===== src/rtl/usb_pkg.sv =====
`default_nettype none
// ============================================================================
// Module   : usb_pkg
// Brief    : PID classes and transaction-controller states shared by the USB
//            receiver, transmitter, AHB slave and transaction controller.
// Revision : 1.0 - initial release
// ============================================================================
package usb_pkg;

    typedef enum logic [2:0] {
        PID_NONE  = 3'd0,
        PID_OUT   = 3'd1,
        PID_IN    = 3'd2,
        PID_DATA0 = 3'd3,
        PID_DATA1 = 3'd4,
        PID_ACK   = 3'd5,
        PID_NAK   = 3'd6,
        PID_STALL = 3'd7
    } pid_t;

    typedef enum logic [2:0] {
        ST_IDLE    = 3'd0,
        ST_RX_WAIT = 3'd1,
        ST_TURN    = 3'd2,
        ST_ISSUE   = 3'd3,
        ST_TX_BUSY = 3'd4,
        ST_AWAIT   = 3'd5
    } txn_state_t;

    function automatic logic is_data(input pid_t p);
        return (p == PID_DATA0) || (p == PID_DATA1);
    endfunction

    function automatic logic is_handshake(input pid_t p);
        return (p == PID_ACK) || (p == PID_NAK) || (p == PID_STALL);
    endfunction

endpackage
`default_nettype wire


===== src/rtl/flex_counter.sv =====
`default_nettype none
// ============================================================================
// Module   : flex_counter
// Brief    : Up-counter with synchronous clear that saturates at rollover_val
//            and flags while sitting on that value.
// Revision : 1.0 - initial release
// ============================================================================
module flex_counter #(
    parameter int WIDTH = 4
) (
    input  logic             clk,
    input  logic             n_rst,
    input  logic             clear,
    input  logic             count_enable,
    input  logic [WIDTH-1:0] rollover_val,
    output logic             rollover_flag
);

    logic [WIDTH-1:0] r_count;

    always_ff @(posedge clk or negedge n_rst) begin
        if (!n_rst) begin
            r_count <= '0;
        end else if (clear) begin
            r_count <= '0;
        end else if (count_enable && (r_count != rollover_val)) begin
            r_count <= r_count + WIDTH'(1);
        end
    end

    assign rollover_flag = (r_count == rollover_val);

endmodule
`default_nettype wire


===== src/rtl/usb_txn_ctrl.sv =====
`default_nettype none
// ============================================================================
// Module   : usb_txn_ctrl
// Brief    : Arbitrates the USB TX command between automatic handshakes and
//            software requests, enforcing turnaround and host-reply timeout.
// Revision : 1.0 - initial release
// ============================================================================
module usb_txn_ctrl
    import usb_pkg::*;
#(
    parameter int TURNAROUND_CYCLES = 8,
    parameter int RESP_TIMEOUT      = 64,
    parameter int NAK_THRESH        = 48
) (
    input  logic       clk,
    input  logic       n_rst,
    input  logic [2:0] rx_packet,
    input  logic       rx_data_ready,
    input  logic       rx_transfer_active,
    input  logic       rx_error,
    input  logic [5:0] buffer_occupancy_rx,
    input  logic [2:0] ahb_tx_packet,
    input  logic       ahb_tx_req,
    input  logic       auto_hs_en,
    input  logic       tx_transfer_active,
    input  logic       tx_error,
    output logic [2:0] tx_packet,
    output logic       d_mode,
    output logic       ahb_tx_busy,
    output logic       txn_done,
    output logic       txn_timeout,
    output logic       txn_error
);

    localparam int c_max_cycles = (TURNAROUND_CYCLES > RESP_TIMEOUT) ? TURNAROUND_CYCLES : RESP_TIMEOUT;
    localparam int c_cnt_w      = $clog2(c_max_cycles) + 1;
    // Counters stop one short so the command lands exactly N clocks after entry.
    localparam logic [c_cnt_w-1:0] c_turn_last = c_cnt_w'(TURNAROUND_CYCLES - 1);
    localparam logic [c_cnt_w-1:0] c_resp_last = c_cnt_w'(RESP_TIMEOUT - 1);
    localparam logic [5:0]         c_nak_thresh = 6'(NAK_THRESH);

    txn_state_t r_state, w_state_next;
    pid_t       r_chosen, w_chosen_next;
    logic       r_from_slot, w_from_slot_next;
    logic       r_slot_valid;
    pid_t       r_slot_pid;
    pid_t       r_tx_packet;
    logic       r_d_mode, r_txn_done, r_txn_timeout, r_txn_error;
    logic       w_done, w_timeout, w_error, w_slot_drop, w_slot_release;
    logic       w_turn_last, w_resp_last;
    pid_t       w_rx_pid;

    assign w_rx_pid = pid_t'(rx_packet);

    flex_counter #(.WIDTH(c_cnt_w)) u_turn_cnt (
        .clk          (clk),
        .n_rst        (n_rst),
        .clear        (r_state != ST_TURN),
        .count_enable (r_state == ST_TURN),
        .rollover_val (c_turn_last),
        .rollover_flag(w_turn_last)
    );

    flex_counter #(.WIDTH(c_cnt_w)) u_resp_cnt (
        .clk          (clk),
        .n_rst        (n_rst),
        .clear        (r_state != ST_AWAIT),
        .count_enable (r_state == ST_AWAIT),
        .rollover_val (c_resp_last),
        .rollover_flag(w_resp_last)
    );

    always_comb begin
        w_state_next     = r_state;
        w_chosen_next    = r_chosen;
        w_from_slot_next = r_from_slot;
        w_done           = 1'b0;
        w_timeout        = 1'b0;
        w_error          = 1'b0;
        w_slot_drop      = 1'b0;
        case (r_state)
            ST_IDLE: begin
                if (rx_transfer_active) begin
                    w_state_next = ST_RX_WAIT;
                end else if (r_slot_valid && is_handshake(r_slot_pid)) begin
                    w_state_next     = ST_TURN;
                    w_chosen_next    = r_slot_pid;
                    w_from_slot_next = 1'b1;
                end else if (r_slot_valid && !is_data(r_slot_pid)) begin
                    // Token classes can never be transmitted; discard them.
                    w_slot_drop = 1'b1;
                end
            end
            ST_RX_WAIT: begin
                if (rx_data_ready) begin
                    w_state_next = ST_IDLE;
                    if (rx_error) begin
                        w_error = 1'b1;
                    end else if (is_data(w_rx_pid)) begin
                        if (auto_hs_en) begin
                            w_state_next     = ST_TURN;
                            w_chosen_next    = (buffer_occupancy_rx > c_nak_thresh) ? PID_NAK : PID_ACK;
                            w_from_slot_next = 1'b0;
                        end
                    end else if (w_rx_pid == PID_IN) begin
                        w_state_next = ST_TURN;
                        if (r_slot_valid && is_data(r_slot_pid)) begin
                            w_chosen_next    = r_slot_pid;
                            w_from_slot_next = 1'b1;
                        end else begin
                            w_chosen_next    = PID_NAK;
                            w_from_slot_next = 1'b0;
                        end
                    end
                end
            end
            ST_TURN: begin
                if (w_turn_last) begin
                    w_state_next = ST_ISSUE;
                end
            end
            ST_ISSUE: begin
                if (tx_transfer_active) begin
                    w_state_next = ST_TX_BUSY;
                end
            end
            ST_TX_BUSY: begin
                if (tx_error) begin
                    w_error      = 1'b1;
                    w_state_next = ST_IDLE;
                end else if (!tx_transfer_active) begin
                    if (is_data(r_chosen)) begin
                        w_state_next = ST_AWAIT;
                    end else begin
                        w_done       = 1'b1;
                        w_state_next = ST_IDLE;
                    end
                end
            end
            ST_AWAIT: begin
                if (rx_data_ready) begin
                    w_state_next = ST_IDLE;
                    if (!rx_error && (w_rx_pid == PID_ACK)) begin
                        w_done = 1'b1;
                    end else begin
                        w_error = 1'b1;
                    end
                end else if (w_resp_last) begin
                    w_timeout    = 1'b1;
                    w_state_next = ST_IDLE;
                end
            end
            default: begin
                w_state_next = ST_IDLE;
            end
        endcase
    end

    assign w_slot_release = ((r_state == ST_TURN) && w_turn_last && r_from_slot) || w_slot_drop;

    always_ff @(posedge clk or negedge n_rst) begin
        if (!n_rst) begin
            r_state       <= ST_IDLE;
            r_chosen      <= PID_NONE;
            r_from_slot   <= 1'b0;
            r_slot_valid  <= 1'b0;
            r_slot_pid    <= PID_NONE;
            r_tx_packet   <= PID_NONE;
            r_d_mode      <= 1'b0;
            r_txn_done    <= 1'b0;
            r_txn_timeout <= 1'b0;
            r_txn_error   <= 1'b0;
        end else begin
            r_state       <= w_state_next;
            r_chosen      <= w_chosen_next;
            r_from_slot   <= w_from_slot_next;
            r_tx_packet   <= (w_state_next == ST_ISSUE) ? w_chosen_next : PID_NONE;
            r_d_mode      <= (w_state_next == ST_ISSUE) || (w_state_next == ST_TX_BUSY);
            r_txn_done    <= w_done;
            r_txn_timeout <= w_timeout;
            r_txn_error   <= w_error;
            // A request coinciding with the slot being consumed refills it.
            if (w_slot_release || !r_slot_valid) begin
                r_slot_valid <= ahb_tx_req;
                if (ahb_tx_req) begin
                    r_slot_pid <= pid_t'(ahb_tx_packet);
                end
            end
        end
    end

    assign tx_packet   = r_tx_packet;
    assign d_mode      = r_d_mode;
    assign ahb_tx_busy = r_slot_valid;
    assign txn_done    = r_txn_done;
    assign txn_timeout = r_txn_timeout;
    assign txn_error   = r_txn_error;

endmodule
`default_nettype wire

===== config.mk =====
export PLATFORM = ihp-sg13g2
export DESIGN_NAME = usb_txn_ctrl
export DESIGN_NICKNAME = d
export VERILOG_FILES = /design/src/rtl/usb_pkg.sv /design/src/rtl/flex_counter.sv /design/src/rtl/usb_txn_ctrl.sv
export SDC_FILE = /design/constraint.sdc
export NUM_CORES = 1
export LEC_CHECK = 0
export ABC_CLOCK_PERIOD_IN_PS = 2200
export BUFFER_PORTS_ARGS = -buffer_cell sg13g2_buf_2
export CELL_PAD_IN_SITES_DETAIL_PLACEMENT = 1
export CELL_PAD_IN_SITES_GLOBAL_PLACEMENT = 1
export CORE_UTILIZATION = 50
export CTS_BUF_LIST = sg13g2_buf_4 sg13g2_buf_8
export CTS_CLUSTER_DIAMETER = 60
export DETAILED_ROUTE_END_ITERATION = 16
export GPL_ROUTABILITY_DRIVEN = 0
export PLACE_DENSITY_LB_ADDON = 0.1
export SYNTH_ARGS = -nofsm -noshare
export SYNTH_HDL_FRONTEND = slang
export SYNTH_SLANG_ARGS = --single-unit
export TNS_END_PERCENT = 1

===== constraint.sdc =====
create_clock -name clk -period 2.2 [get_ports clk]
set_input_delay 0.22 -clock clk [delete_from_list [all_inputs] [get_ports clk]]
set_output_delay 0.22 -clock clk [all_outputs]
set_load 0.02 [all_outputs]

==> flow_metrics.tcl <==
set metrics [dict create \
    ios 29 \
    grt_usage 0.0712 \
    numPortBuffers 28 \
    sw_frac_of_total 0.248 \
    wire_per_inst_um 26.2 \
    tightest_slew_ns 0.347 \
    relSlewSlack 0.861 \
    clkPwrFrac 0.163 \
    crit_fanout 7 \
    postCtsResizedCells 0 \
    grt_remaining_overflow 0 \
    viasPerCell 6.37 \
    dp_slack_ns 0.918 \
    startpoint_type "flip-flop" \
    clk_pin_slew_ns 0.04 \
    drv_cap 0 \
    cts_root_buffer "buf_4" \
    powerDensity_nw_per_um2 491 \
    die_x_um 114 \
    setup_slack_ns 0.865 \
    cts_setup_buffers 0 \
    synth_cells 188 \
    drv_fanout 0 \
    cts_tree "built" \
    layout_common_cells "dfrbpq_1 (32), buf_2 (28), nor2_1 (22)" \
    core_um2 5910 \
    fmax_mhz 749 \
    drt_iter0_drc 115 \
    final_hold_viol_count 0 \
    cp-end-kind "flip-flop" \
    tns_ns 0 \
    dpl.hpwl_um 4710 \
    start_util 0.527 \
    numCtsBuffers 9 \
    postLayoutCoreUtil 0.590 \
    crit_type "reg -> reg" \
    diodes 0 \
    ys_warn_count 1 \
    status "completed" \
    synth_area_um2 3120 \
    die_h_um 114 \
    drt.antenna.violating_nets 0 \
    pwr-share-seq 0.596 \
    fin_crit_ns 1.34 \
    taps 0 \
    ys_seq_elements 32 \
    final_common_cell "dfrbpq_1" \
    power_frac_comb 0.241 \
    h-tree-depth 3 \
    nets 252 \
    max-vdd-ir-drop_v 0.00283 \
    syn_nets 209 \
    cts_hold_buf 0 \
    power_switching_w 0.000425 \
    fp.dieArea_um2 13000 \
    synth.avg_cell_area_um2 16.6 \
    antenna_found_initial 0 \
    grt_pass1_vias 1592 \
    grt_max_degree 9 \
    drc_errors 0 \
    grt_setup_unrepaired "no" \
    clk_latency_ns 0.21 \
    arrival_ns 1.43 \
    fin_crit_sh 0.607 \
    p_leak_nw 146 \
    cts_buffer_depth 2 \
    drv_slew 0 \
    required_ns 2.30 \
    first_pass_iters 4 \
    area_growth_pct 12.1 \
    layout-drive-gt1-share 0.175 \
    fin_skew_ns 0.00456 \
    nFillCells 404 \
    setup_viol 0 \
    vias 1458 \
    cts.sinks 32 \
    hold_class "in -> reg" \
    routed_wl_um 6010 \
    grt_pass1_wl_um 9920 \
    rows 20 \
    synth_cell_types 27 \
    internal-power_w 0.00129 \
    yosysSeqAreaShare 0.503 \
]
Yosys cell counts:
cell type,count,area share
a21o_1,3,0.012
a21oi_1,16,0.047
a221oi_1,2,0.0093
a22oi_1,2,0.0070
and2_1,5,0.015
and3_1,2,0.0082
buf_1,3,0.0070
buf_16,1,0.015
dfrbpq_1,32,0.50
inv_1,6,0.010
mux2_1,5,0.029
nand2_1,13,0.030
nand2_2,1,0.0035
nand2b_1,10,0.029
nand3_1,10,0.029
nand3b_1,4,0.016
nand4_1,7,0.024
nor2_1,22,0.051
nor2b_1,13,0.038
nor3_1,8,0.023
nor4_1,4,0.014
nor4_2,2,0.014
o21ai_1,5,0.015
or2_1,3,0.0087
or3_1,1,0.0041
xnor2_1,1,0.0047
xor2_1,7,0.033
cell type report:
cell class,instances,area [µm²],share of cell area
flip-flops and latches,32,1570,0.449
multi-input cells,146,1450,0.415
repair buffers,36,312,0.0894
clock buffers,9,131,0.0374
inverters,6,32.7,0.00936
flip-flops by register name, summed over array words and instances, names as in the netlist:
register            flops
r_state                 3
txn_error               1
d_mode                  1
r_from_slot             1
txn_done                1
txn_timeout             1
u_turn_cnt.r_count      7
r_slot_pid              3
ahb_tx_busy             1
u_resp_cnt.r_count      7
r_chosen                3
tx_packet               3
power groups by stage:
stage | combinational (W) | clock, W | sequential [W]
after floorplan | 0.000289 | 0 | 0.00103
after global placement | 0.000398 | 0 | 0.00102
after detailed placement | 0.000410 | 0 | 0.00103
after CTS | 0.000414 | 0.000288 | 0.00102
after global routing | 0.000462 | 0.000311 | 0.00104
final | 0.000412 | 0.000280 | 0.00102
logic make-up (layout without fill, tap and decap cells):
logic type                after synthesis  count (layout)  synth area share
and+or+nand+nor                       105             105             0.309
DFF                                    32              32             0.503
AOI/OAI and AO/OA                      28              28            0.0897
buffers and inverters                  10              51            0.0320
xor gates and xnor gates                8               8            0.0373
muxes                                   5               5            0.0291
layer usage:
layer,track usage,wire [µm],vias up
Metal5,0,1,-
Metal4,0.00410,184,2
Metal3,0.103,2560,27
Metal2,0.188,3260,665
Metal1,-,-,764
worst max-delay path, cell delays in order (launching register included):
cell and delay, ns:
dfrbpq_1 0.21, buf_1 0.15, nor4_2 0.19, nand4_1 0.30, nand3b_1 0.12, nand3_1 0.12, or3_1 0.14
path summary, 6_finish.rpt:
kind	startpoint	end	slack (ns)	cells past startpoint
worst max register to register	r_state[2]$_DFF_PN0_	r_chosen[0]$_DFF_PN0_	0.86	6
worst max-delay path	r_state[2]$_DFF_PN0_	r_chosen[0]$_DFF_PN0_	0.86	6
worst min-delay path	ahb_tx_req	ahb_tx_busy$_DFFE_PN0P_	0.17	2
max in group asynchronous	n_rst	u_resp_cnt.r_count[2]$_DFFE_PN0P_	1.45	3
worst min register to register	u_resp_cnt.r_count[6]$_DFFE_PN0P_	u_resp_cnt.r_count[6]$_DFFE_PN0P_	0.30	2
min in group asynchronous	n_rst	u_turn_cnt.r_count[6]$_DFFE_PN0P_	0.22	1
metrics by stage:
stage          power, W  instance area, µm²  hold WS [ns]  cells
2_1_floorplan   0.00132                3120         0.273    188
3_3_place_gp    0.00142                3360         0.282    220
3_5_place_dp    0.00144                3360         0.290    220
4_1_cts         0.00172                3490         0.161    229
5_1_grt         0.00181                3490         0.152    229
6_report        0.00171                3490         0.169    229
Note: power is estimated with default switching activity, not from simulation.
